This run uses the ASAP7 PDK with modified .lib files. The gates' delay, capacitance and power values were changed, so the results differ from those of the original ASAP7. The other PDK files (.lef, .gds, wire RC) are unchanged.

<file path="config.mk">
export PLATFORM = asap7
export DESIGN_NAME = dat_xfer_sequencer
export DESIGN_NICKNAME = d
export VERILOG_FILES = /design/src/rtl/dat_xfer_sequencer_pkg.sv /design/src/rtl/dat_xfer_sequencer_xfer_watchdog.sv /design/src/rtl/dat_xfer_sequencer.sv
export SDC_FILE = /design/constraint.sdc
export NUM_CORES = 1
export LEC_CHECK = 0
export BUFFER_PORTS_ARGS = -buffer_cell BUFx2_ASAP7_75t_R
export CAP_MARGIN = 10
export CORE_ASPECT_RATIO = 1.4
export CORE_MARGIN = 3
export CORE_UTILIZATION = 45
export CORNER = TC
export DETAILED_ROUTE_END_ITERATION = 8
export GPL_ROUTABILITY_DRIVEN = 1
export HOLD_SLACK_MARGIN = 10.0
export PLACE_DENSITY = 0.7
export SLEW_MARGIN = 20
export SYNTH_ARGS = -nofsm -noshare
export SYNTH_HDL_FRONTEND = slang
export SYNTH_SLANG_ARGS = --single-unit
export TC_NLDM_LIB_FILES = /design/modified/asap7sc7p5t_AO_RVT_TT_nldm_211120.lib /design/modified/asap7sc7p5t_INVBUF_RVT_TT_nldm_220122.lib /design/modified/asap7sc7p5t_OA_RVT_TT_nldm_211120.lib /design/modified/asap7sc7p5t_SIMPLE_RVT_TT_nldm_211120.lib /design/modified/asap7sc7p5t_SEQ_RVT_TT_nldm_220123.lib
</file>
<file path="constraint.sdc">
# times in ps, capacitances in fF
create_clock -name sd_clock -period 1202 [get_ports sd_clock]
set_input_delay 240.4 -clock sd_clock [delete_from_list [all_inputs] [get_ports sd_clock]]
set_output_delay 240.4 -clock sd_clock [all_outputs]
set_load 0.5 [all_outputs]
</file>
<file path="src/rtl/dat_xfer_sequencer_pkg.sv">
// Shared definitions for the SD DAT transfer sequencer: FSM states, error codes and
// default widths.
package dat_xfer_sequencer_pkg;

   localparam int unsigned BLK_W_DEF      = 4;
   localparam int unsigned TO_W_DEF       = 16;
   localparam int unsigned GAP_CYCLES_DEF = 2;

   typedef enum logic [2:0] {
      StIdle,
      StWaitFifo,
      StWaitBlk,
      StGap,
      StDone,
      StError
   } state_t;

   localparam logic [1:0] ERR_ABORT   = 2'b00;
   localparam logic [1:0] ERR_CRC     = 2'b01;
   localparam logic [1:0] ERR_PHYS_TO = 2'b10;
   localparam logic [1:0] ERR_WDOG    = 2'b11;

endpackage

</file>
<file path="src/rtl/dat_xfer_sequencer_xfer_watchdog.sv">
// Per-block watchdog: counts cycles since the launch strobe, saturating, and flags the
// cycle whose edge brings the count up to the limit. A zero limit never expires.
module dat_xfer_sequencer_xfer_watchdog #(
   parameter int unsigned TO_W = 16
) (
   input  logic            sd_clock,
   input  logic            reset,
   input  logic            clear_in,
   input  logic            enable_in,
   input  logic [TO_W-1:0] limit_in,
   output logic            expired_out
);

   logic [TO_W-1:0] r_count;
   logic [TO_W-1:0] w_count_inc;

   always_comb begin
      w_count_inc = (r_count == '1) ? r_count : r_count + TO_W'(1);
      expired_out = enable_in && (limit_in != '0) && (w_count_inc >= limit_in);
   end

   // Clearing in the launch cycle loads 1 so the count equals edges elapsed since launch.
   always_ff @(posedge sd_clock) begin
      if (reset) begin
         r_count <= '0;
      end else if (clear_in) begin
         r_count <= TO_W'(1);
      end else if (enable_in) begin
         r_count <= w_count_inc;
      end
   end

endmodule

</file>
<file path="src/rtl/dat_xfer_sequencer.sv">
// Host-side SD DAT sequencer: latches a transfer request, launches dat_phys one block at
// a time, and ends every transfer with exactly one done or error pulse.
module dat_xfer_sequencer
   import dat_xfer_sequencer_pkg::*;
#(
   parameter int unsigned BLK_W      = BLK_W_DEF,
   parameter int unsigned TO_W       = TO_W_DEF,
   parameter int unsigned GAP_CYCLES = GAP_CYCLES_DEF
) (
   input  logic             sd_clock,
   input  logic             reset,
   input  logic             start_in,
   input  logic             abort_in,
   input  logic             write_read_in,
   input  logic             multiple_in,
   input  logic [BLK_W-1:0] blocks_in,
   input  logic [TO_W-1:0]  timeout_in,
   input  logic             fifo_ready_in,
   input  logic             phys_block_done_in,
   input  logic             phys_crc_err_in,
   input  logic             phys_timeout_in,
   output logic             strobe_out,
   output logic             ack_out,
   output logic             idle_out,
   output logic             write_read_out,
   output logic             multiple_out,
   output logic [BLK_W-1:0] blocks_out,
   output logic [TO_W-1:0]  timeout_out,
   output logic [BLK_W-1:0] blocks_left_out,
   output logic             busy_out,
   output logic             done_out,
   output logic             error_out,
   output logic [1:0]       err_code_out
);

   localparam int unsigned      GAP_W    = (GAP_CYCLES > 1) ? $clog2(GAP_CYCLES) : 1;
   localparam logic [GAP_W-1:0] GAP_LOAD = GAP_W'(GAP_CYCLES - 1);

   state_t           r_state;
   logic             r_idle;
   logic             r_busy;
   logic             r_done;
   logic             r_error;
   logic [1:0]       r_err_code;
   logic             r_write_read;
   logic             r_multiple;
   logic [BLK_W-1:0] r_blocks;
   logic [TO_W-1:0]  r_timeout;
   logic [BLK_W-1:0] r_blocks_left;
   logic [GAP_W-1:0] r_gap_cnt;

   logic             w_strobe;
   logic             w_ack;
   logic             w_wdog_expired;
   logic             w_err_hit;
   logic [1:0]       w_err_code;
   logic [BLK_W-1:0] w_count;
   logic [BLK_W-1:0] w_left_dec;

   // Launch and acknowledge are same-cycle handshakes with dat_phys, so they are decoded
   // from the registered state rather than delayed by a flop.
   always_comb begin
      w_strobe   = !reset && (r_state == StWaitFifo) && fifo_ready_in && !abort_in;
      w_ack      = !reset && (r_state == StWaitBlk) && phys_block_done_in && !phys_crc_err_in
                   && !abort_in && !phys_timeout_in;
      w_count    = multiple_in ? blocks_in : BLK_W'(1);
      w_left_dec = (r_blocks_left == '0) ? '0 : r_blocks_left - BLK_W'(1);
   end

   always_comb begin
      w_err_hit  = 1'b0;
      w_err_code = ERR_ABORT;
      unique case (r_state)
         StWaitFifo, StGap: w_err_hit = abort_in;
         StWaitBlk: begin
            if (abort_in) begin
               w_err_hit = 1'b1;
            end else if (phys_timeout_in) begin
               w_err_hit  = 1'b1;
               w_err_code = ERR_PHYS_TO;
            end else if (phys_block_done_in) begin
               w_err_hit  = phys_crc_err_in;
               w_err_code = ERR_CRC;
            end else if (w_wdog_expired) begin
               w_err_hit  = 1'b1;
               w_err_code = ERR_WDOG;
            end
         end
         default: ;
      endcase
   end

   dat_xfer_sequencer_xfer_watchdog #(
      .TO_W (TO_W)
   ) u_watchdog (
      .sd_clock    (sd_clock),
      .reset       (reset),
      .clear_in    (w_strobe),
      .enable_in   (r_state == StWaitBlk),
      .limit_in    (r_timeout),
      .expired_out (w_wdog_expired)
   );

   always_ff @(posedge sd_clock) begin
      if (reset) begin
         r_state       <= StIdle;
         r_idle        <= 1'b1;
         r_busy        <= 1'b0;
         r_done        <= 1'b0;
         r_error       <= 1'b0;
         r_err_code    <= ERR_ABORT;
         r_write_read  <= 1'b0;
         r_multiple    <= 1'b0;
         r_blocks      <= '0;
         r_timeout     <= '0;
         r_blocks_left <= '0;
         r_gap_cnt     <= '0;
      end else begin
         r_done  <= 1'b0;
         r_error <= 1'b0;
         if (w_err_hit) begin
            r_state    <= StError;
            r_error    <= 1'b1;
            r_idle     <= 1'b1;
            r_err_code <= w_err_code;
         end else begin
            unique case (r_state)
               StIdle: begin
                  if (start_in) begin
                     r_write_read  <= write_read_in;
                     r_multiple    <= multiple_in;
                     r_blocks      <= blocks_in;
                     r_timeout     <= timeout_in;
                     r_blocks_left <= w_count;
                     r_err_code    <= ERR_ABORT;
                     r_busy        <= 1'b1;
                     if (w_count == '0) begin
                        r_state <= StDone;
                        r_done  <= 1'b1;
                     end else begin
                        r_state <= StWaitFifo;
                        r_idle  <= 1'b0;
                     end
                  end
               end
               StWaitFifo: begin
                  if (w_strobe) begin
                     r_state <= StWaitBlk;
                  end
               end
               StWaitBlk: begin
                  if (w_ack) begin
                     r_blocks_left <= w_left_dec;
                     r_idle        <= 1'b1;
                     if (w_left_dec == '0) begin
                        r_state <= StDone;
                        r_done  <= 1'b1;
                     end else begin
                        r_state   <= StGap;
                        r_gap_cnt <= GAP_LOAD;
                     end
                  end
               end
               StGap: begin
                  if (r_gap_cnt == '0) begin
                     r_state <= StWaitFifo;
                     r_idle  <= 1'b0;
                  end else begin
                     r_gap_cnt <= r_gap_cnt - GAP_W'(1);
                  end
               end
               StDone, StError: begin
                  r_state <= StIdle;
                  r_busy  <= 1'b0;
               end
               default: r_state <= StIdle;
            endcase
         end
      end
   end

   assign strobe_out      = w_strobe;
   assign ack_out         = w_ack;
   assign idle_out        = r_idle;
   assign write_read_out  = r_write_read;
   assign multiple_out    = r_multiple;
   assign blocks_out      = r_blocks;
   assign timeout_out     = r_timeout;
   assign blocks_left_out = r_blocks_left;
   assign busy_out        = r_busy;
   assign done_out        = r_done;
   assign error_out       = r_error;
   assign err_code_out    = r_err_code;

endmodule

</file>
<file path="asap7_excerpts/config.mk">
# Some lines of asap7/config.mk
# The design's config.mk overrides what is set with ?=.
export DONT_USE_CELLS          = *x1p*_ASAP7* *xp*_ASAP7*
export DONT_USE_CELLS          += SDF* ICG*
export MIN_ROUTING_LAYER       ?= M2
export MIN_CLK_ROUTING_LAYER   ?= M4
export MAX_ROUTING_LAYER       ?= M7
</file>
<file path="asap7_excerpts/tech.lef">
# Some lines of asap7/lef/asap7_tech_1x_201209.lef
LAYER M2
  TYPE ROUTING ;
  DIRECTION HORIZONTAL ;
  WIDTH 0.018 ;
  PITCH 0.045 0.036 ;
END M2
LAYER M3
  TYPE ROUTING ;
  DIRECTION VERTICAL ;
  PITCH 0.036 ;
  WIDTH 0.018 ;
END M3
LAYER M4
  TYPE ROUTING ;
  DIRECTION HORIZONTAL ;
  PITCH 0.048 ;
  WIDTH 0.024 ;
END M4
LAYER M5
  TYPE ROUTING ;
  DIRECTION VERTICAL ;
  PITCH 0.048 ;
  WIDTH 0.024 ;
END M5
LAYER M6
  TYPE ROUTING ;
  DIRECTION HORIZONTAL ;
  PITCH 0.064 ;
  WIDTH 0.032 ;
END M6
LAYER M7
  TYPE ROUTING ;
  DIRECTION VERTICAL ;
  PITCH 0.064 ;
  WIDTH 0.032 ;
  TYPE ROUTING ;
  DIRECTION VERTICAL ;
END M7
# Some lines of asap7/lef/asap7sc7p5t_28_R_1x_220121a.lef
SITE asap7sc7p5t
  CLASS CORE ;
  SIZE 0.054 BY 0.270 ;
END asap7sc7p5t
</file>
<file path="asap7_excerpts/setRC.tcl">
# Some lines of asap7/setRC.tcl
# Resistance in kohm and capacitance in fF, per um of wire. Final timing uses extracted values instead.
set_layer_rc -layer M2 -resistance 4.62311E-02 -capacitance 1.84542E-01
set_layer_rc -layer M3 -resistance 3.63251E-02 -capacitance 1.53955E-01
set_layer_rc -layer M4 -resistance 2.03083E-02 -capacitance 1.89434E-01
set_layer_rc -layer M5 -resistance 1.93005E-02 -capacitance 1.71593E-01
set_layer_rc -layer M6 -resistance 1.18619E-02 -capacitance 1.76146E-01
set_layer_rc -layer M7 -resistance 1.25311E-02 -capacitance 1.47030E-01
set_wire_rc -signal -resistance 3.23151E-02 -capacitance 1.73323E-01
set_wire_rc -clock -resistance 5.13971E-02 -capacitance 1.44549E-01
</file>
<file path="asap7_excerpts/modified/cells.lib">
/* modified .lib: these are not the original PDK's values */
/* Excerpt of the modified library that the flow read. It holds, for a selection of cell families,
   the type with the most instances after synthesis of the first run. It also covers part of the
   worst setup path after layout of the first run. Delay tables are given for some arcs of that
   path, cut to the rows and columns near its slews and loads. The other tables are samples, cut to
   their first index points. Units and nominal conditions, the same in each file, are given once.
   Other cells, attributes and tables are omitted. */
/* /design/modified/asap7sc7p5t_AO_RVT_TT_nldm_211120.lib (modified) */
library (asap7sc7p5t_AO_RVT_TT_nldm_211120) {
  delay_model : table_lookup;
  capacitive_load_unit (1,ff);
  leakage_power_unit : "1pW";
  time_unit : "1ps";
  voltage_unit : "1V";
  nom_voltage : 0.7;
  lu_table_template (delay_template_7x7_x1) {
    variable_1 : input_net_transition;
    variable_2 : total_output_net_capacitance;
  }
  cell (AO21x1_ASAP7_75t_R) {
    area : 0.08748;
    leakage_power () {
      value : 134.68;
    }
    pin (Y) {
      direction : output;
      function : "(A1 * A2) + (B)";
      timing () {
        related_pin : "A1";
        timing_sense : positive_unate;
        timing_type : combinational;
        cell_rise (delay_template_7x7_x1) {
          index_1 ("5, 10, 20");
          index_2 ("0.72, 1.44");
          values ( \
            "16.8285, 20.1315", \
            "17.9467, 21.2481", \
            "20.0007, 23.3056" \
          );
        }
      }
    }
    pin (A1) {
      direction : input;
      capacitance : 0.622748;
    }
    pin (A2) {
      direction : input;
      capacitance : 0.638422;
    }
    pin (B) {
      direction : input;
      capacitance : 0.639225;
    }
  }
}
/* /design/modified/asap7sc7p5t_INVBUF_RVT_TT_nldm_220122.lib (modified) */
library (asap7sc7p5t_INVBUF_RVT_TT_nldm_211120) {
  lu_table_template (delay_template_7x7_x1) {
    variable_1 : input_net_transition;
    variable_2 : total_output_net_capacitance;
  }
  power_lut_template (power_template_7x7_x1) {
    variable_1 : input_transition_time;
    variable_2 : total_output_net_capacitance;
  }
  cell (BUFx2_ASAP7_75t_R) {
    area : 0.0729;
    leakage_power () {
      value : 91.4054;
    }
    pin (Y) {
      direction : output;
      function : "A";
      timing () {
        related_pin : "A";
        timing_sense : positive_unate;
        timing_type : combinational;
        cell_rise (delay_template_7x7_x1) {
          index_1 ("10, 20, 40, 80");
          index_2 ("1.44, 2.88");
          values ( \
            "18.5594, 21.7788", \
            "21.7635, 25.0047", \
            "27.0765, 30.4192", \
            "34.276, 37.7182" \
          );
        }
        cell_fall (delay_template_7x7_x1) {
          index_1 ("5, 10");
          index_2 ("2.88, 5.76");
          values ( \
            "21.0873, 26.2449", \
            "22.7602, 27.9183" \
          );
        }
      }
      internal_power () {
        related_pin : "A";
        rise_power (power_template_7x7_x1) {
          index_1 ("5, 10");
          index_2 ("1.44, 2.88");
          values ( \
            "0.205076, 0.214883", \
            "0.200775, 0.209767" \
          );
        }
      }
    }
    pin (A) {
      direction : input;
      capacitance : 0.539622;
    }
  }
  cell (INVx1_ASAP7_75t_R) {
    area : 0.04374;
    leakage_power () {
      value : 70.0876;
    }
    pin (Y) {
      direction : output;
      function : "!A";
      timing () {
        related_pin : "A";
        timing_sense : negative_unate;
        timing_type : combinational;
        cell_rise (delay_template_7x7_x1) {
          index_1 ("40, 80");
          index_2 ("0.72, 1.44");
          values ( \
            "18.0434, 23.8034", \
            "24.2464, 32.3418" \
          );
        }
      }
    }
    pin (A) {
      direction : input;
      capacitance : 0.830704;
    }
  }
}
/* /design/modified/asap7sc7p5t_OA_RVT_TT_nldm_211120.lib (modified) */
library (asap7sc7p5t_OA_RVT_TT_nldm_211120) {
  lu_table_template (delay_template_7x7_x1) {
    variable_1 : input_net_transition;
    variable_2 : total_output_net_capacitance;
  }
  power_lut_template (power_template_7x7_x1) {
    variable_1 : input_transition_time;
    variable_2 : total_output_net_capacitance;
  }
  cell (OA211x2_ASAP7_75t_R) {
    area : 0.11664;
    leakage_power () {
      value : 221.824;
    }
    pin (Y) {
      direction : output;
      function : "(A1 * B * C) + (A2 * B * C)";
      timing () {
        related_pin : "A1";
        timing_sense : positive_unate;
        timing_type : combinational;
        cell_rise (delay_template_7x7_x1) {
          index_1 ("5, 10");
          index_2 ("1.44, 2.88, 5.76");
          values ( \
            "30.2171, 35.026, 43.0549", \
            "31.8355, 36.6504, 44.6699" \
          );
        }
      }
      internal_power () {
        related_pin : "C";
        when : "(!A1 * A2 * B)";
        rise_power (power_template_7x7_x1) {
          index_1 ("5, 10");
          index_2 ("1.44, 2.88, 5.76");
          values ( \
            "0.198872, 0.205404, 0.21375", \
            "0.196789, 0.203468, 0.212388" \
          );
        }
      }
    }
    pin (A1) {
      direction : input;
      capacitance : 0.468568;
    }
    pin (A2) {
      direction : input;
      capacitance : 0.496232;
    }
    pin (B) {
      direction : input;
      capacitance : 0.37806;
    }
    pin (C) {
      direction : input;
      capacitance : 0.388276;
    }
  }
}
/* /design/modified/asap7sc7p5t_SIMPLE_RVT_TT_nldm_211120.lib (modified) */
library (asap7sc7p5t_SIMPLE_RVT_TT_nldm_211120) {
  lu_table_template (delay_template_7x7_x1) {
    variable_1 : input_net_transition;
    variable_2 : total_output_net_capacitance;
  }
  cell (AND3x1_ASAP7_75t_R) {
    area : 0.08748;
    leakage_power () {
      value : 131.996;
    }
    pin (Y) {
      direction : output;
      function : "(A * B * C)";
      timing () {
        related_pin : "A";
        timing_sense : positive_unate;
        timing_type : combinational;
        cell_rise (delay_template_7x7_x1) {
          index_1 ("5, 10, 20");
          index_2 ("0.72, 1.44, 2.88");
          values ( \
            "17.5226, 20.5485, 25.7234", \
            "18.5592, 21.623, 26.7384", \
            "20.8521, 23.8278, 28.9936" \
          );
        }
      }
    }
    pin (A) {
      direction : input;
      capacitance : 0.518984;
    }
    pin (B) {
      direction : input;
      capacitance : 0.486653;
    }
    pin (C) {
      direction : input;
      capacitance : 0.486015;
    }
  }
  cell (MAJx2_ASAP7_75t_R) {
    area : 0.13122;
    leakage_power () {
      value : 141.582;
    }
    pin (Y) {
      direction : output;
      function : "(A * B) + (A * C) + (B * C)";
      timing () {
        related_pin : "A";
        timing_sense : positive_unate;
        timing_type : combinational;
        cell_rise (delay_template_7x7_x1) {
          index_1 ("5, 10, 20");
          index_2 ("1.44, 2.88, 5.76");
          values ( \
            "27.6943, 32.6085, 40.9525", \
            "29.5794, 34.4839, 42.8276", \
            "33.7133, 38.5986, 46.9412" \
          );
        }
      }
    }
    pin (A) {
      direction : input;
      capacitance : 0.633475;
    }
    pin (B) {
      direction : input;
      capacitance : 1.19537;
    }
    pin (C) {
      direction : input;
      capacitance : 1.01655;
    }
  }
  cell (NAND2x1_ASAP7_75t_R) {
    area : 0.08748;
    leakage_power () {
      value : 66.6019;
    }
    pin (Y) {
      direction : output;
      function : "(!A) + (!B)";
      timing () {
        related_pin : "A";
        timing_sense : negative_unate;
        timing_type : combinational;
        cell_rise (delay_template_7x7_x1) {
          index_1 ("5, 10");
          index_2 ("0.72, 1.44");
          values ( \
            "9.23562, 11.8738", \
            "10.7623, 13.4871" \
          );
        }
      }
    }
    pin (A) {
      direction : input;
      capacitance : 1.30704;
    }
    pin (B) {
      direction : input;
      capacitance : 1.30724;
    }
  }
  cell (NOR2x1_ASAP7_75t_R) {
    area : 0.08748;
    leakage_power () {
      value : 59.0852;
    }
    pin (Y) {
      direction : output;
      function : "(!A * !B)";
      timing () {
        related_pin : "A";
        timing_sense : negative_unate;
        timing_type : combinational;
        cell_rise (delay_template_7x7_x1) {
          index_1 ("5, 10, 20");
          index_2 ("0.72, 1.44, 2.88");
          values ( \
            "8.45149, 11.0064, 16.0395", \
            "9.82071, 12.3957, 17.455", \
            "11.9946, 14.86, 19.9464" \
          );
        }
      }
    }
    pin (A) {
      direction : input;
      capacitance : 1.11151;
    }
    pin (B) {
      direction : input;
      capacitance : 1.12907;
    }
  }
  cell (OR2x2_ASAP7_75t_R) {
    area : 0.08748;
    leakage_power () {
      value : 108.134;
    }
    pin (Y) {
      direction : output;
      function : "(A) + (B)";
      timing () {
        related_pin : "B";
        timing_sense : positive_unate;
        timing_type : combinational;
        cell_fall (delay_template_7x7_x1) {
          index_1 ("5, 10, 20, 40");
          index_2 ("1.44, 2.88");
          values ( \
            "27.743, 31.9397", \
            "29.4004, 33.5774", \
            "33.3325, 37.5102", \
            "40.5846, 44.8251" \
          );
        }
      }
    }
    pin (A) {
      direction : input;
      capacitance : 0.602993;
    }
    pin (B) {
      direction : input;
      capacitance : 0.619709;
    }
  }
  cell (OR5x1_ASAP7_75t_R) {
    area : 0.11664;
    pin (Y) {
      direction : output;
      function : "(A) + (B) + (C) + (D) + (E)";
      timing () {
        related_pin : "E";
        timing_sense : positive_unate;
        timing_type : combinational;
        cell_fall (delay_template_7x7_x1) {
          index_1 ("10, 20, 40");
          index_2 ("5.76, 11.52");
          values ( \
            "85.6417, 110.667", \
            "87.9377, 112.986", \
            "91.8814, 116.92" \
          );
        }
      }
    }
    pin (A) {
      direction : input;
      capacitance : 0.614827;
    }
    pin (B) {
      direction : input;
      capacitance : 0.558904;
    }
    pin (C) {
      direction : input;
      capacitance : 0.556927;
    }
    pin (D) {
      direction : input;
      capacitance : 0.557677;
    }
    pin (E) {
      direction : input;
      capacitance : 0.602073;
    }
  }
  cell (XNOR2x2_ASAP7_75t_R) {
    area : 0.16038;
    leakage_power () {
      value : 201.056;
    }
    pin (Y) {
      direction : output;
      function : "(A * B) + (!A * !B)";
      timing () {
        related_pin : "A";
        timing_sense : positive_unate;
        timing_type : combinational;
        when : "B";
        cell_rise (delay_template_7x7_x1) {
          index_1 ("5, 10, 20");
          index_2 ("1.44, 2.88");
          values ( \
            "18.9925, 22.1977", \
            "19.9939, 23.1987", \
            "21.9437, 25.1379" \
          );
        }
      }
    }
    pin (A) {
      direction : input;
      capacitance : 0.953202;
    }
    pin (B) {
      direction : input;
      capacitance : 0.921541;
    }
  }
}
/* /design/modified/asap7sc7p5t_SEQ_RVT_TT_nldm_220123.lib (modified) */
library (asap7sc7p5t_SEQ_RVT_TT_nldm_220123) {
  lu_table_template (delay_template_7x7) {
    variable_1 : input_net_transition;
    variable_2 : total_output_net_capacitance;
  }
  power_lut_template (passive_power_template_7x1) {
    variable_1 : input_transition_time;
  }
  cell (DFFHQNx1_ASAP7_75t_R) {
    area : 0.2916;
    leakage_power () {
      value : 326.227;
    }
    pin (QN) {
      direction : output;
      function : "IQN";
      timing () {
        related_pin : "CLK";
        timing_sense : non_unate;
        timing_type : rising_edge;
        cell_rise (delay_template_7x7) {
          index_1 ("5, 10, 20");
          index_2 ("0.72, 1.44, 2.88");
          values ( \
            "31.4134, 34.6782, 39.9956", \
            "32.5696, 35.8381, 41.1566", \
            "34.7526, 38.0221, 43.34" \
          );
        }
      }
    }
    pin (CLK) {
      direction : input;
      capacitance : 0.579178;
      internal_power () {
        when : "(!D * !QN)";
        fall_power (passive_power_template_7x1) {
          index_1 ("5, 10");
          values ( \
            "0.614006, 0.610333" \
          );
        }
      }
    }
    pin (D) {
      direction : input;
      capacitance : 0.681763;
    }
    ff (IQN,IQNN) {
      clocked_on : "CLK";
      next_state : "!D";
    }
  }
}
</file>
The following results are with the modified .lib, not the original.
# == Use of the excerpt's cells after synthesis of the first run ==
# synth_cell_usage
lib_cell,count,total_area_um2
INVx1,57,2.493
BUFx2,56,4.082
DFFHQNx1,52,15.163
OA211x2,39,4.549
OR2x2,28,2.449
NAND2x1,23,2.012
AND3x1,22,1.925
AO21x1,17,1.487
NOR2x1,16,1.400
XNOR2x2,15,2.406
MAJx2,4,0.525
OR5x1,3,0.350
other types (23),119,13.137
total,451,51.978

# == Worst setup path after layout of the first run, arc by arc ==
# Loads are pin plus wire capacitance. Wire resistance can move a delay away from a plain table lookup.
# layout_launch
path_type,input-to-output
port_arrival_ps,240.4
# layout_arcs
lib_cell,pins,edges,input_wire_delay_ps,input_slew_ps,fanout,load_fF,cell_delay_ps,out_arrival_ps
BUFx2,A->Y,fall->fall,0.1,0.2,4,4.37,22.0,262.4
OR2x2,B->Y,fall->fall,0.2,19.7,2,1.55,33.5,296.1
OR5x1,E->Y,fall->fall,0.2,14.1,6,6.24,88.1,384.3
INVx1,A->Y,fall->rise,1.3,69.8,1,0.70,22.5,408.1
BUFx2,A->Y,rise->rise,0.1,25.4,1,0.88,21.9,430.1
# layout_path_end
t_arrival_ps,430.1
t_required_ps,961.6
slack_ps,531.5

The following results are with the modified .lib, not the original.
==> results of run 1 <==
[state kept, by name, indices dropped and copies added (netlist names)]
signal	cells
blocks_left_out	4
busy_out	1
multiple_out	1
idle_out	1
timeout_out	16
blocks_out	4
u_watchdog.r_count	16
error_out	1
write_read_out	1
done_out	1
r_state	3
r_gap_cnt	1
err_code_out	2
[through the flow]
stage	setup slack, ps	util (%)	area [sq um]
6_report	531	49.8	55.8
4_1_cts	531	49.8	55.8
3_5_place_dp	532	48.8	54.7
5_1_grt	526	49.8	55.8
3_3_place_gp	534	48.8	54.7
2_1_floorplan	587	-	52.0
[where the power goes]
group	switching (mW)	internal (mW)	leakage [nW]
sequential	0.0147	0.0774	16.5
combinational	0.0516	0.0659	39.1
clock	0.0204	0.0189	1.02
total	0.0868	0.162	56.6
[cells in the final DEF (no fill, tap or decap), drive strengths merged, types with 3 or more instances in the layout]
master   n
BUF     70
INV     58
DFFHQN  52
OA211   39
OR2     28
NAND2   23
AND3    22
OR3     21
OA21    19
AO21    17
NOR2    16
AND2    15
XNOR2   15
OR4     14
OAI21   10
AND4    10
AOI21    5
MAJ      4
OR5      3
NAND3    3
AO221    3
[kinds of logic after synthesis]
kind of cell | Yosys count | share of synthesized area [%]
buf+inv | 117 | 13.5
xor+xnor | 15 | 4.63
simple gates | 159 | 28.5
flops | 52 | 29.2
compound gates | 104 | 23.1
fa+ha+maj | 4 | 1.01
[layer usage]
metal	routed length [um]	part of all wire [%]	vias up
M7	0	0	-
M6	0	0	0
M5	76	6.3	2
M4	132	11	47
M3	617	51	174
M2	378	31	2053
M1	-	-	1536
[final cells by class]
cell class,instances,area (sq um),area share (%)
clock buffer,7,0.977,1.75
inverter,57,2.49,4.47
multi-input combinational,282,29.8,53.4
sequential,52,15.2,27.2
timing repair buffer,63,4.59,8.24
clock inverter,1,0.0875,0.157
tap,92,2.68,4.81
[worst register-to-register path, delay by kind of cell, from the launching register on]
family / cells / stage delay [ps]
and+or+nand+nor: 7 / 375
AOI/OAI and AO/OA: 3 / 98
DFF: 1 / 57
[how the worst max path moves through the flow]
| stage | end | cells after the start |
|---|---|---|
| global route | ack_out | 5 |
| detailed placement | ack_out | 5 |
| finish | ack_out | 5 |
| floorplan | ack_out | 3 |
| CTS | ack_out | 5 |
| global placement | ack_out | 5 |
==> flow_summary.ini, run 1 <==
[yosys]
synth_area_leader_cell = DFFHQNx1
synthDistinctLibCells = 35
synth_most_common_cell = INVx1
async_flop_share_pct = 0
syn_area_per_cell_sq_um = 0.115
ys_top_cells_by_count = 57 x INVx1, 56 x BUFx2, 52 x DFFHQNx1, 39 x OA211x2, 28 x OR2x2
syn_inst = 451
synth_flop_cell = DFFHQNx1
synth_top_cell_area_share_pct = 29.2
syn-num-nets = 481
syn_area_sq_um = 52.0
yosys_warnings = 1
ys_seq_elements = 52
synthTopCellsByArea = DFFHQNx1 29%, OA211x2 8.8%, BUFx2 7.9%, INVx1 4.8%, OR2x2 4.7%
ys_seq_area_share_pct = 29.2

[route]
vias = 3812
routed_via_density = 6.88
totalWireLength_um = 1210
drt_iter0_drc = 119
wl_per_cell_um = 2.18
antenna_left = 0
drcViolationCount = 0
drtPass1Iterations = 4

[sta]
finalSetupTns_ps = 0
worst_clock_skew_ps = 5.53
fin_crit_sh_pct = 55.8
min_period_ps = 671
fmax_ghz = 1.49
finalSetupViolations = 0
maxSlewHeadroom_pct = 31.8
rsz0062_at_grt = no
hold-worst-slack_ps = 44.6
finalMaxSlewViolations = 0
hold_viol_final = 0
tightest_slew_ps = 218

[placed_design]
gp_congestion = 0.580
hpwl_um = 946
placedCellCount = 546
port_buffers = 63

[critical_path]
r2r_end = idle_out
crit_buf_inv = 3
crit_path_start = abort_in
worstPathArrival_ps = 430
crit_required_ps = 962
reg2regPathDepth = 10
cp_slowest_cell = OR5x1
critPathKind = input pin to primary output
crit_family = simple AND/OR/NAND/NOR gates
start_kind = input pin
rrSetupSlack_ps = 663
end_kind = primary output
cp_max_fo = 6
path_common_cell = BUFx2
crit-reg2reg-launch = u_watchdog.r_count[0]
crit_chain = BUFx2 -> OR2x2 -> OR5x1 -> INVx1 -> BUFx2
max_stage_delay_ps = 88

[cts]
h-tree-depth = 2
ctsResizeCount = 0
clock_sinks = 52
insertion_delay_ps = 61
hold_buffers = 0
cts_buffers = 5
cts_root_buf = BUFx4
path_clk_slew_ps = 34
clockBufferDepth = 2
cts_tree = built
post-cts-setup-buffers = 0

[floorplan]
core_area_sq_um = 112
die_h_um = 18.7
floorplan.initialDensity_pct = 46.4
ios = 64
die_area_sq_um = 282
dieWidth_um = 15.1
row_count = 46

[final_layout]
antenna_cells = 0
fin_cells = 554
nets = 491
area_delta_synth_final_pct = 7.29
fill_cells = 627
layout-drive-gt1-share_pct = 43.1

[min_path]
hold_start = r_gap_cnt
hold_path_end = r_gap_cnt
hp-class = flip-flop to flip-flop
min_path_cells = 1

[status]
run_status = finished clean

[grt]
grt_first_pass_wirelength_um = 1860
use_m4_pct = 2.83
grt_usage_pct = 5.08
m3_usage_pct = 10.9
grt-busiest-layer = M3
grtUsagem2_pct = 8.76
grt_overflow = 0
grt_pass1_vias = 3701
grt_max_degree = 32

[power]
irDropWorstVdd_v = 0.00100
p_total_uw = 249
p_leak_nw = 56.6
power_density_nw_per_um2 = 4470

[run]
drv_cap = 0
No activity file was read; power rests on OpenSTA's default activity.
==> run 2, diff against run 1 <==
--- a/config.mk
+++ b/config.mk
@@ -5,6 +5,7 @@
 export SDC_FILE = /design/constraint.sdc
 export NUM_CORES = 1
 export LEC_CHECK = 0
+export ABC_AREA = 1
 export BUFFER_PORTS_ARGS = -buffer_cell BUFx2_ASAP7_75t_R
 export CAP_MARGIN = 10
 export CORE_ASPECT_RATIO = 1.4
@@ -14,7 +15,7 @@
 export DETAILED_ROUTE_END_ITERATION = 8
 export GPL_ROUTABILITY_DRIVEN = 1
 export HOLD_SLACK_MARGIN = 10.0
-export PLACE_DENSITY = 0.7
+export PLACE_DENSITY = 0.72
 export SLEW_MARGIN = 20
 export SYNTH_ARGS = -nofsm -noshare
 export SYNTH_HDL_FRONTEND = slang
==> constraint.sdc (replaced) <==
# times in ps, capacitances in fF
create_clock -name sd_clock -period 595 [get_ports sd_clock]
set_input_delay 119 -clock sd_clock [delete_from_list [all_inputs] [get_ports sd_clock]]
set_output_delay 119 -clock sd_clock [all_outputs]
set_load 0.5 [all_outputs]
The following results are with the modified .lib, not the original.
==> run 2 against run 1 <==
Sequential share of layout area down 1.4 points. Area after synthesis up 4.0%. Core utilization up 0.39 points. Non-clock buffer count up 3. Total power rose to 2.6 times the previous value. First-iteration DRC count down 12%. Synthesized cell count up 4.7%. Largest power group unchanged.
==> flow_summary.ini, run 2 <==
[status]
run_status = finished clean

[cts]
path_clk_slew_ps = 34
insertion_delay_ps = 62
cts_buffers = 5
clock_sinks = 52
cts_tree = built
h-tree-depth = 2
post-cts-setup-buffers = 0
ctsResizeCount = 0
cts_root_buf = BUFx4
hold_buffers = 0
clockBufferDepth = 2

[power]
power_density_nw_per_um2 = 11000
irDropWorstVdd_v = 0.00268
p_leak_nw = 57.5

[route]
wl_per_cell_um = 2.01
totalWireLength_um = 1180
routed_via_density = 6.39
dr_wl_m4_um = 116
wl_m3_um = 653
vias = 3759
drtPass1Iterations = 4
antenna_left = 0
drcViolationCount = 0
drt_iter0_drc = 105
m2Wirelength_um = 344

[critical_path]
crit_family = compound AO/OA/AOI/OAI gates
crit_required_ps = 647
worstPathArrival_ps = 498
max_stage_delay_ps = 56
critPathKind = flip-flop to flip-flop
end_kind = flip-flop
crit_chain = NOR2x2 -> NAND2x1 -> NOR2x2 -> AOI21x1 -> AO21x1 -> XOR2x2 -> NOR2x1 -> AND3x2 -> OAI21x1 -> AOI21x1 -> NOR3x1 -> OAI21x1 -> AOI21x1 -> AO21x1 -> NOR2x1
cp_slowest_cell = DFFHQNx1
start_kind = flip-flop
cp_max_fo = 10
path_common_cell = AOI21x1
crit_buf_inv = 0

[sta]
finalSetupTns_ps = 0
rsz0062_at_grt = no
hold_viol_final = 0
setup_slack_ps = 150
maxSlewHeadroom_pct = 50.3
worst_clock_skew_ps = 4.87
tightest_slew_ps = 159
finalSetupViolations = 0
finalMaxSlewViolations = 0
fmax_ghz = 2.25
min_period_ps = 445
fin_crit_sh_pct = 74.8

[yosys]
syn-num-nets = 502
synth_top_cell_area_share_pct = 28.1
ys_seq_area_share_pct = 28.1
synthTopCellsByArea = DFFHQNx1 28%, NAND2x1 8.9%, OA211x2 7.6%, AOI21x1 6.9%, NOR2x1 6.3%
synth_most_common_cell = INVx1
async_flop_share_pct = 0
ys_top_cells_by_count = 66 x INVx1, 55 x NAND2x1, 52 x DFFHQNx1, 46 x BUFx2, 39 x NOR2x1
ys_seq_elements = 52
syn_area_per_cell_sq_um = 0.114
synth_area_leader_cell = DFFHQNx1
yosys_warnings = 1
syn_inst = 472
synth_flop_cell = DFFHQNx1
syn_area_sq_um = 54.0
synthDistinctLibCells = 32

[final_layout]
area_delta_synth_final_pct = 8.82
nets = 523
fill_cells = 632
layout_common_cells = 66 x INVx1, 63 x BUFx2, 55 x NAND2x1
fin_area_sq_um = 58.8
layout-drive-gt1-share_pct = 34.2
antenna_cells = 0
layout_commonest_cell = INVx1

[placed_design]
pre_cts_ws_ps = 155
gp_congestion = 0.576
port_buffers = 63
hpwl_um = 967
place_area_sq_um = 57.6

[min_path]
hp-class = flip-flop to flip-flop

[floorplan]
die_h_um = 19.0
die_area_sq_um = 289
dieWidth_um = 15.3
core_area_sq_um = 117
floorplan.initialDensity_pct = 46.1
row_count = 47
ios = 64

[grt]
grt_usage_pct = 4.88
grt_max_degree = 35
grt_first_pass_wirelength_um = 1810
grt_overflow = 0
grt_pass1_vias = 3555

[run]
drv_cap = 0
-- run 2: kinds of logic (layout without fill, tap and decap cells) --
family          count (synthesis)  in the layout  synth area share [%]
simple gates                  166            166                  29.0
buf+inv                       119            141                  12.9
compound gates                110            110                  22.5
flops                          52             52                  28.1
xor+xnor                       25             25                  7.45
-- run 2: area by class of cell --
cell class | count | area, sq um | share of cell area, %
Tap cell | 94 | 2.74 | 4.66
Timing Repair Buffer | 66 | 4.86 | 8.26
Inverter | 67 | 2.95 | 5.01
Sequential cell | 52 | 15.2 | 25.8
Multi-Input combinational cell | 301 | 31.9 | 54.2
Clock buffer | 6 | 0.831 | 1.41
Clock inverter | 2 | 0.379 | 0.645
-- run 2: worst paths after layout --
check                                              to  slack [ps]  depth (start not counted)             startpoint
worst min-delay path            u_watchdog.r_count[2]          58                          2  u_watchdog.r_count[2]
worst max register to register              r_gap_cnt         150                         15  u_watchdog.r_count[6]
worst max-delay path                        r_gap_cnt         150                         15  u_watchdog.r_count[6]
worst min register to register  u_watchdog.r_count[2]          58                          2  u_watchdog.r_count[2]
-- run 2: through the flow --
stage	cells	hold slack [ps]	power, mW	util [%]
3_5_place_dp	580	58.0	0.578	49.1
3_3_place_gp	580	56.9	0.575	49.1
2_1_floorplan	472	54.0	0.547	-
4_1_cts	588	57.5	0.652	50.2
5_1_grt	588	59.4	0.672	50.2
6_report	588	58.4	0.649	50.2
-- run 2: worst register-to-register path: cells and delay by family, from the launching register on --
kind / cells / stage delay [ps]
AOI/OAI and AO/OA: 7 / 220
and+or+nand+nor: 7 / 131
DFF: 1 / 56
xor gates and xnor gates: 1 / 29
-- run 2: power by group --
part / internal [mW] / switching, mW
logic: 0.177 / 0.181
clock network: 0.0345 / 0.0431
registers: 0.171 / 0.0416
-- run 2: metal layers --
layer	global-route usage, %	part of all wire, %
M2	7.85	29
M3	11.2	55
M4	2.48	9.8
M5	1.88	5.7
M6	0	0
M7	0	0
==> run 3, diff against run 2 <==
--- a/config.mk
+++ b/config.mk
@@ -15,7 +15,7 @@
 export DETAILED_ROUTE_END_ITERATION = 8
 export GPL_ROUTABILITY_DRIVEN = 1
 export HOLD_SLACK_MARGIN = 10.0
-export PLACE_DENSITY = 0.72
+export PLACE_DENSITY = 0.7
 export SLEW_MARGIN = 20
 export SYNTH_ARGS = -nofsm -noshare
 export SYNTH_HDL_FRONTEND = slang
==> constraint.sdc (replaced) <==
# times in ps, capacitances in fF
create_clock -name sd_clock -period 451 [get_ports sd_clock]
set_input_delay 90.2 -clock sd_clock [delete_from_list [all_inputs] [get_ports sd_clock]]
set_output_delay 90.2 -clock sd_clock [all_outputs]
set_load 0.5 [all_outputs]
The following results are with the modified .lib, not the original.
==> run 3 against run 2 <==
Highest routed layer unchanged. Clock power grew 8.8%. Critical path depth grew 1. Critical path type unchanged. Register-to-register slack lost 130 ps.
==> flow_summary.ini, run 3 (synthesis gave the netlist of run 2 again) <==
[status]
run_status = finished clean

[grt]
grt_usage_pct = 4.94
grt_overflow = 0
grt_pass1_vias = 3746
grt_max_degree = 48
grt_first_pass_wirelength_um = 1860

[final_layout]
fin_util_pct = 50.2
antenna_cells = 0
multi_input_area_sq_um = 31.9
fill_cells = 666
layout_commonest_cell = INVx1
regArea_sq_um = 15.2
nets = 527
fin_cells = 591
fin_area_sq_um = 58.8
area_delta_synth_final_pct = 8.82
layout-drive-gt1-share_pct = 34.6
layout_common_cells = 66 x INVx1, 63 x BUFx2, 55 x NAND2x1

[critical_path]
rrSetupSlack_ps = 18
start_kind = flip-flop
max_stage_delay_ps = 55
crit_required_ps = 501
end_kind = flip-flop
crit_buf_inv = 1
cp_slowest_cell = DFFHQNx1
crit_chain = NOR2x2 -> NAND2x1 -> NOR2x2 -> AOI21x1 -> AO21x1 -> XOR2x2 -> NOR2x1 -> AND3x2 -> OAI21x1 -> AOI21x1 -> NOR3x1 -> OAI21x1 -> AOI21x1 -> BUFx6f -> AND3x1 -> NOR3x1
crit_family = compound AO/OA/AOI/OAI gates
worstPathArrival_ps = 483
critPathKind = flip-flop to flip-flop
cp_max_fo = 10
path_common_cell = AOI21x1

[route]
drtPass1Iterations = 2
dr_wl_m4_um = 116
wl_m3_um = 666
antenna_left = 0
totalWireLength_um = 1200
drt_iter0_drc = 66
drcViolationCount = 0
routed_via_density = 6.45
wl_per_cell_um = 2.03
vias = 3812
m2Wirelength_um = 352

[power]
p_total_uw = 851
p_leak_nw = 57.7
irDropWorstVdd_v = 0.00397
power_density_nw_per_um2 = 14500

[floorplan]
row_count = 47
core_area_sq_um = 117
die_h_um = 19.0
die_area_sq_um = 289
ios = 64
floorplan.initialDensity_pct = 46.1
dieWidth_um = 15.3

[sta]
tightest_slew_ps = 104
setup_slack_ps = 17.8
finalSetupViolations = 0
finalMaxSlewViolations = 0
hold-worst-slack_ps = 56.8
hold_viol_final = 0
finalSetupTns_ps = 0
min_period_ps = 433
maxSlewHeadroom_pct = 67.5
rsz0062_at_grt = no
fmax_ghz = 2.31
worst_clock_skew_ps = 4.63
fin_crit_sh_pct = 96.0

[placed_design]
placedCellCount = 581
hpwl_um = 974
place_area_sq_um = 57.7
gp_congestion = 0.589
pre_cts_ws_ps = 16.0
port_buffers = 63

[cts]
cts_tree = built
cts_root_buf = BUFx4
ctsResizeCount = 0
cts_buffers = 5
path_clk_slew_ps = 32
clockBufferDepth = 2
h-tree-depth = 2
insertion_delay_ps = 60
hold_buffers = 0
clock_sinks = 52

[min_path]
hp-class = flip-flop to flip-flop

[run]
drv_cap = 0
## run 3: changes by cell type in the layout (fill, tap and decap cells not counted)
cell	delta
INVx4	+1
BUFx16f	-1
INVx2	-1
BUFx3	+2
CKINVDCx5p33	-1
BUFx6f	+3
## run 3: area by class of cell
type                            count  area share, %
Clock buffer                        6           1.12
Clock inverter                      1          0.149
Inverter                           67           5.01
Multi-Input combinational cell    301           54.2
Sequential cell                    52           25.8
Tap cell                           94           4.66
Timing Repair Buffer               70           9.05
## run 3: worst register-to-register path, stage delays in order (launching register included)
cell	delay (ps)
DFFHQNx1	55
NOR2x2	22
NAND2x1	22
NOR2x2	24
AOI21x1	36
AO21x1	36
XOR2x2	29
NOR2x1	8
AND3x2	25
OAI21x1	13
AOI21x1	28
NOR3x1	19
OAI21x1	24
AOI21x1	30
BUFx6f	28
AND3x1	16
NOR3x1	11
## run 3: worst paths after layout
kind,endpoint,cells after the start,startpoint
worst min register to register,r_gap_cnt,3,r_gap_cnt
worst min-delay path,r_gap_cnt,3,r_gap_cnt
worst max register to register,blocks_left_out[3],16,u_watchdog.r_count[6]
worst max-delay path,blocks_left_out[3],16,u_watchdog.r_count[6]
## run 3: routing by layer
layer | global-route usage, % | part of all wire [%] | up-vias
M2 | 7.75 | 29 | 2045
M4 | 2.38 | 9.7 | 54
M7 | 0 | 0 | -
M3 | 11.7 | 56 | 158
M6 | 0 | 0 | 0
M5 | 1.77 | 5.3 | 0
M1 | - | - | 1555
## run 3: timing repair
action,4_1_cts,5_1_grt
hold endpoints to repair,0,0
setup endpoints to repair,0,5
setup buffers,0,3
## run 3: report_power, final
part | internal, mW | total, mW | switching, mW
sequential | 0.226 | 0.281 | 0.0552
clock | 0.0328 | 0.0845 | 0.0517
combinational | 0.244 | 0.485 | 0.241
